## src/rtl/tt_dfd_clk_req_pkg.sv

```systemverilog
// Shared types and widths for the DFD clock-request controller.
package tt_dfd_clk_req_pkg;

  typedef enum logic [1:0] {
    CLK_OFF   = 2'd0,
    CLK_WAKE  = 2'd1,
    CLK_ON    = 2'd2,
    CLK_DRAIN = 2'd3
  } clk_req_state_e;

  localparam int unsigned WAKE_COUNT_W = 16;
  localparam int unsigned ON_CYCLES_W  = 32;

  // Width needed to hold 0..max_val, never narrower than one bit.
  function automatic int unsigned cnt_width(input int unsigned max_val);
    return (max_val == 0) ? 1 : $clog2(max_val + 1);
  endfunction

endpackage

```

## src/rtl/tt_dfd_clk_req_cnt.sv

```systemverilog
// Loadable saturating down-counter with a zero flag; used for wake and idle timing.
module tt_dfd_clk_req_cnt
  import tt_dfd_clk_req_pkg::*;
#(
  parameter int unsigned WIDTH = 2
) (
  input  logic             clk,
  input  logic             rst,
  input  logic             load_i,
  input  logic [WIDTH-1:0] load_val_i,
  input  logic             dec_i,
  output logic             zero_c_o
);

  logic [WIDTH-1:0] cnt_q;
  logic [WIDTH-1:0] cnt_d;

  // Load wins over decrement; decrement stops at zero.
  always_comb begin
    cnt_d = cnt_q;
    if (load_i) begin
      cnt_d = load_val_i;
    end else if (dec_i && (cnt_q != '0)) begin
      cnt_d = cnt_q - WIDTH'(1);
    end
  end

  // Counter register.
  always_ff @(posedge clk) begin
    if (rst) begin
      cnt_q <= '0;
    end else begin
      cnt_q <= cnt_d;
    end
  end

  assign zero_c_o = (cnt_q == '0);

endmodule

```

## src/rtl/tt_dfd_clk_req_ctrl.sv

```systemverilog
// Clock-request controller driving a clock-gating cell enable.
// Optional statistics counters: define TT_DFD_CLK_REQ_STATS_EN.
module tt_dfd_clk_req_ctrl
  import tt_dfd_clk_req_pkg::*;
#(
  parameter int unsigned NUM_REQ  = 2,
  parameter int unsigned WAKE_CYC = 2,
  parameter int unsigned IDLE_CYC = 4,
  parameter int unsigned NUM_BUSY = 1
) (
  input  logic                    clk,
  input  logic                    rst,
  input  logic [NUM_REQ-1:0]      req_i,
  output logic [NUM_REQ-1:0]      ack_o,
  input  logic [NUM_BUSY-1:0]     busy_i,
  input  logic                    force_en_i,
`ifdef TT_DFD_CLK_REQ_STATS_EN
  input  logic                    stats_clr_i,
  output logic [WAKE_COUNT_W-1:0] wake_count_o,
  output logic [ON_CYCLES_W-1:0]  on_cycles_o,
`endif
  output logic                    gate_en_o,
  output logic                    gate_hyst_o,
  output logic                    clk_on_o
);

  localparam int unsigned WAKE_W    = cnt_width(WAKE_CYC);
  localparam int unsigned IDLE_W    = cnt_width(IDLE_CYC);
  localparam int unsigned WAKE_LOAD = (WAKE_CYC == 0) ? 0 : WAKE_CYC - 1;
  localparam int unsigned IDLE_LOAD = (IDLE_CYC == 0) ? 0 : IDLE_CYC - 1;

  clk_req_state_e     state_q;
  clk_req_state_e     state_d;
  logic               gate_en_q;
  logic               gate_en_d;
  logic               hyst_q;
  logic               hyst_d;
  logic               clk_on_q;
  logic               clk_on_d;
  logic [NUM_REQ-1:0] ack_q;
  logic [NUM_REQ-1:0] ack_d;

  logic               any_act;
  logic               wake_load;
  logic               wake_dec;
  logic               wake_zero;
  logic               idle_load;
  logic [IDLE_W-1:0]  idle_load_val;
  logic               idle_dec;
  logic               idle_zero;
  logic               gate_off;

  assign any_act = (|req_i) | (|busy_i) | force_en_i;

  tt_dfd_clk_req_cnt #(.WIDTH(WAKE_W)) u_wake_cnt (
    .clk        (clk),
    .rst        (rst),
    .load_i     (wake_load),
    .load_val_i (WAKE_W'(WAKE_LOAD)),
    .dec_i      (wake_dec),
    .zero_c_o   (wake_zero)
  );

  tt_dfd_clk_req_cnt #(.WIDTH(IDLE_W)) u_idle_cnt (
    .clk        (clk),
    .rst        (rst),
    .load_i     (idle_load),
    .load_val_i (idle_load_val),
    .dec_i      (idle_dec),
    .zero_c_o   (idle_zero)
  );

  // Next state, counter control and registered-output next values.
  always_comb begin
    state_d       = state_q;
    wake_load     = 1'b0;
    wake_dec      = 1'b0;
    idle_load     = 1'b0;
    idle_load_val = '0;
    idle_dec      = 1'b0;
    gate_off      = 1'b0;

    unique case (state_q)
      CLK_OFF: begin
        if (any_act) begin
          state_d   = CLK_WAKE;
          wake_load = 1'b1;
        end
      end
      CLK_WAKE: begin
        // Requests may vanish here; the clock still settles before ON.
        if (wake_zero) begin
          state_d = CLK_ON;
        end else begin
          wake_dec = 1'b1;
        end
      end
      CLK_ON: begin
        if (!any_act) begin
          if (IDLE_CYC == 0) begin
            // No drain window: gate off directly, still pulsing hysteresis.
            state_d  = CLK_OFF;
            gate_off = 1'b1;
          end else begin
            state_d       = CLK_DRAIN;
            idle_load     = 1'b1;
            idle_load_val = IDLE_W'(IDLE_LOAD);
          end
        end
      end
      CLK_DRAIN: begin
        // Fresh activity beats drain expiry.
        if (any_act) begin
          state_d       = CLK_ON;
          idle_load     = 1'b1;
          idle_load_val = '0;
        end else if (idle_zero) begin
          state_d  = CLK_OFF;
          gate_off = 1'b1;
        end else begin
          idle_dec = 1'b1;
        end
      end
      default: begin
        state_d = CLK_OFF;
      end
    endcase

    gate_en_d = (state_d != CLK_OFF);
    clk_on_d  = (state_d == CLK_ON) || (state_d == CLK_DRAIN);
    hyst_d    = gate_off;
    ack_d     = ((state_q == CLK_ON) || (state_q == CLK_DRAIN)) ? req_i : '0;
  end

  // State and output registers; reset aborts straight to OFF.
  always_ff @(posedge clk) begin
    if (rst) begin
      state_q   <= CLK_OFF;
      gate_en_q <= 1'b0;
      hyst_q    <= 1'b0;
      clk_on_q  <= 1'b0;
      ack_q     <= '0;
    end else begin
      state_q   <= state_d;
      gate_en_q <= gate_en_d;
      hyst_q    <= hyst_d;
      clk_on_q  <= clk_on_d;
      ack_q     <= ack_d;
    end
  end

  assign gate_en_o   = gate_en_q;
  assign gate_hyst_o = hyst_q;
  assign clk_on_o    = clk_on_q;
  assign ack_o       = ack_q;

`ifdef TT_DFD_CLK_REQ_STATS_EN
  logic [WAKE_COUNT_W-1:0] wake_count_q;
  logic [WAKE_COUNT_W-1:0] wake_count_d;
  logic [ON_CYCLES_W-1:0]  on_cycles_q;
  logic [ON_CYCLES_W-1:0]  on_cycles_d;

  // Wake count wraps, enabled-cycle count saturates; clear has priority.
  always_comb begin
    wake_count_d = wake_count_q;
    on_cycles_d  = on_cycles_q;
    if (stats_clr_i) begin
      wake_count_d = '0;
      on_cycles_d  = '0;
    end else begin
      if ((state_q == CLK_OFF) && (state_d == CLK_WAKE)) begin
        wake_count_d = wake_count_q + WAKE_COUNT_W'(1);
      end
      if (gate_en_q && (on_cycles_q != '1)) begin
        on_cycles_d = on_cycles_q + ON_CYCLES_W'(1);
      end
    end
  end

  // Statistics registers.
  always_ff @(posedge clk) begin
    if (rst) begin
      wake_count_q <= '0;
      on_cycles_q  <= '0;
    end else begin
      wake_count_q <= wake_count_d;
      on_cycles_q  <= on_cycles_d;
    end
  end

  assign wake_count_o = wake_count_q;
  assign on_cycles_o  = on_cycles_q;
`endif

`ifndef SYNTHESIS
  // Four-phase requester discipline: drop only while acked, raise only while unacked.
  for (genvar gi = 0; gi < NUM_REQ; gi++) begin : g_hs_chk
    a_req_hold: assert property (@(posedge clk) disable iff (rst)
      $fell(req_i[gi]) |-> ack_q[gi]);
    a_req_rearm: assert property (@(posedge clk) disable iff (rst)
      $rose(req_i[gi]) |-> !ack_q[gi]);
  end
`endif

endmodule

```

## config.mk

```make
export PLATFORM = asap7
export DESIGN_NAME = tt_dfd_clk_req_ctrl
export DESIGN_NICKNAME = d
export VERILOG_FILES = /design/src/rtl/tt_dfd_clk_req_pkg.sv /design/src/rtl/tt_dfd_clk_req_cnt.sv /design/src/rtl/tt_dfd_clk_req_ctrl.sv
export SDC_FILE = /design/constraint.sdc
export NUM_CORES = 1
export LEC_CHECK = 0
export BUFFER_PORTS_ARGS = -buffer_cell BUFx2_ASAP7_75t_R
export CORE_AREA = 2 2 6.1 6.3
export CORNER = TC
export CTS_BUF_LIST = BUFx2_ASAP7_75t_R BUFx4_ASAP7_75t_R BUFx8_ASAP7_75t_R
export CTS_CLUSTER_DIAMETER = 30
export CTS_CLUSTER_SIZE = 16
export DETAILED_ROUTE_END_ITERATION = 8
export DIE_AREA = 0 0 8.1 8.3
export GPL_TIMING_DRIVEN = 0
export PLACE_DENSITY = 0.8
export SLEW_MARGIN = 0
export SYNTH_ARGS = -nofsm -noshare
export SYNTH_HDL_FRONTEND = slang
export SYNTH_SLANG_ARGS = --single-unit
```

## constraint.sdc

```tcl
# times in ps, capacitances in fF
create_clock -name clk -period 460 [get_ports clk]
set_input_delay 46 -clock clk [delete_from_list [all_inputs] [get_ports clk]]
set_output_delay 46 -clock clk [all_outputs]
set_load 1 [all_outputs]
```

==> results_dict.tcl <==
set metrics [dict create \
    synthCells 63 \
    ys.flop_type "DFFHQNx1" \
    drv_slew 0 \
    io_buffers 10 \
    maxSlewHeadroom_pct 82.5 \
    crit_path_start_kind "flip-flop" \
    area_growth_pct 24.2 \
    cts_resized 0 \
    dr_wl_m4_um 8 \
    crit_type "flip-flop to primary output" \
    coreArea_um2 16.2 \
    p_leak_uw 0.00834 \
    vias_per_cell 4.98 \
    worstPathArrival_ps 160 \
    r2r_start "u_idle_cnt.cnt_q[0]" \
    grt-ovfl-total 0 \
    cts_buffer_depth 2 \
    antenna_cells 0 \
    initial_core_util_pct 48.5 \
    period_needed_ps 206 \
    rows 15 \
    period_share_pct 44.8 \
    path_clk_slew_ps 21 \
    holdCritStartpoint "rst" \
    regArea_um2 3.21 \
    grt_start_max_net_pins 11 \
    cts.sinks 11 \
    cts_tree "built" \
    r2r-end "gate_hyst_o" \
    worst_hold_slack_ps 19.2 \
    hold_class "primary input to flip-flop" \
    crit_path_end_kind "primary output" \
    wl_m3_um 58 \
    mappedNetlistArea_um2 7.84 \
    p_per_area_nw_per_um2 6670 \
    drc 0 \
    required_ps 414 \
    async_flop_share_pct 0 \
    dpl.hpwl_um 101 \
    wl_m2_um 48 \
    fmax_mhz 4860 \
    multi_input_area_um2 3.69 \
    ys_types 22 \
    vias 533 \
    syn_avg_cell_area_um2 0.125 \
    clk_latency_ps 40 \
    die_y_um 8.30 \
    synth-seq-cells 11 \
    outcome "finished, final reports clean" \
    grt_pass1_vias 546 \
    htreeDepth 1 \
    first_pass_iters 2 \
    cts_buffers 3 \
    grt_setup_unrepaired "no" \
    worstPathMaxFanout 5 \
    maxCapViolations 0 \
    yosysWarnings 1 \
    place_congestion 0.513 \
    final_layout_size_suffix_gt1_share_pct 44.2 \
    clock-root-buffer "BUFx2" \
    drt_iter0_drc 7 \
    io_pins 11 \
    routedWlPerCell_um 1.17 \
    syn_nets 69 \
    dpl_cell_area_um2 9.45 \
    finalHoldViolations 0 \
    fin_setup_tns_ps 0 \
    critPathLaunch "state_q[1]" \
    grt_pass1_wl_um 226 \
    ant_nets 0 \
    fin_skew_ps 2.53 \
    rrSetupSlack_ps 269 \
    fillers 94 \
    cp-endpoint "clk_on_o" \
    gr-usage-all-layers_pct 2.67 \
    cts-hold-fix-buffers 0 \
    ir_drop_v 0.00125 \
    tightest_slew_ps 56.2 \
    die_w_um 8.10 \
    wirelength_um 125 \
    die_area_um2 67.2 \
    final_util_pct 60.2 \
    finalSetupViolations 0 \
    design_area_um2 9.74 \
    final_nets 84 \
    power_uw 65.0 \
    reg2reg_depth 4 \
    cts_setup_buffers 0 \
    yosysSeqAreaShare_pct 40.9 \
]
synthesized netlist by cell type (2+ instances only):
library cell | count | share of area, %
AND2x2 | 3 | 3.3
OR4x1 | 3 | 3.9
NAND2x1 | 4 | 4.5
AOI21x1 | 2 | 3.0
OA21x2 | 6 | 7.8
OA211x2 | 3 | 4.5
AO21x1 | 3 | 3.3
BUFx3 | 2 | 2.2
NOR2x1 | 2 | 2.2
OR2x2 | 2 | 2.2
INVx1 | 11 | 6.1
DFFHQNx1 | 11 | 41
OR3x1 | 2 | 2.2
per-stage QoR:
stage,cells,setup WS (ps)
global route,107,246
global placement,103,262
finish,107,254
CTS,107,252
detailed placement,103,261
floorplan,63,280
kinds of logic after synthesis:
kind of cell / count (synthesis) / synth area share [%]
AOI/OAI and AO/OA: 17 / 24.2
DFF: 11 / 40.9
buffers and inverters: 16 / 12.1
and+or+nand+nor: 19 / 22.9
sequential cells by signal, summed over array words and instances, names as in the netlist:
signal / count
gate_hyst_o: 1
state_q: 2
u_idle_cnt.cnt_q: 3
gate_en_o: 1
u_wake_cnt.cnt_q: 2
ack_o: 2
worst max-delay path, stage by stage, from the launching register on:
cell,delay (ps)
DFFHQNx1,68
INVx1,27
BUFx2,25
per-layer routing:
layer,up-vias,share of wire (%),global-route usage [%]
M1,235,-,-
M2,266,38,4.83
M3,21,46,5.06
M4,11,6.4,1.38
M5,0,7.2,1.93
M6,0,0,0
M7,-,0,0
area by class of cell:
cell class	count	area share (%)
well taps	30	8.98
clock buffers	4	2.99
plain buffers	3	3.29
repair buffers	10	7.49
inverters	13	6.44
flip-flops and latches	11	32.9
multi-input cells	36	37.9
power by group:
part	internal, µW	switching (µW)
registers	30.5	1.45
logic	7.69	7.23
clock network	8.80	9.25
placed cells by master (no fill, tap or decap), types with 2 or more instances in the layout:
master / Yosys / layout
NOR2x1: 2 / 2
OR4x1: 3 / 3
OR2x2: 2 / 2
AOI21x1: 2 / 2
OR3x1: 2 / 2
BUFx3: 2 / 2
INVx1: 11 / 11
AO21x1: 3 / 3
DFFHQNx1: 11 / 11
NAND2x1: 4 / 4
OA211x2: 3 / 3
AND2x2: 3 / 3
BUFx2: 0 / 14
OA21x2: 6 / 6
how the worst min path moves through the flow:
stage / endpoint / slack, ps / depth (start not counted)
final: u_wake_cnt.cnt_q[1] / 19 / 2
after floorplan: u_wake_cnt.cnt_q[1] / 42 / 1
after detailed placement: u_wake_cnt.cnt_q[1] / 58 / 1
after CTS: u_wake_cnt.cnt_q[1] / 19 / 2
after global placement: u_wake_cnt.cnt_q[1] / 59 / 1
after global routing: u_wake_cnt.cnt_q[1] / 18 / 2
No activity file was read; power rests on OpenSTA's default activity.
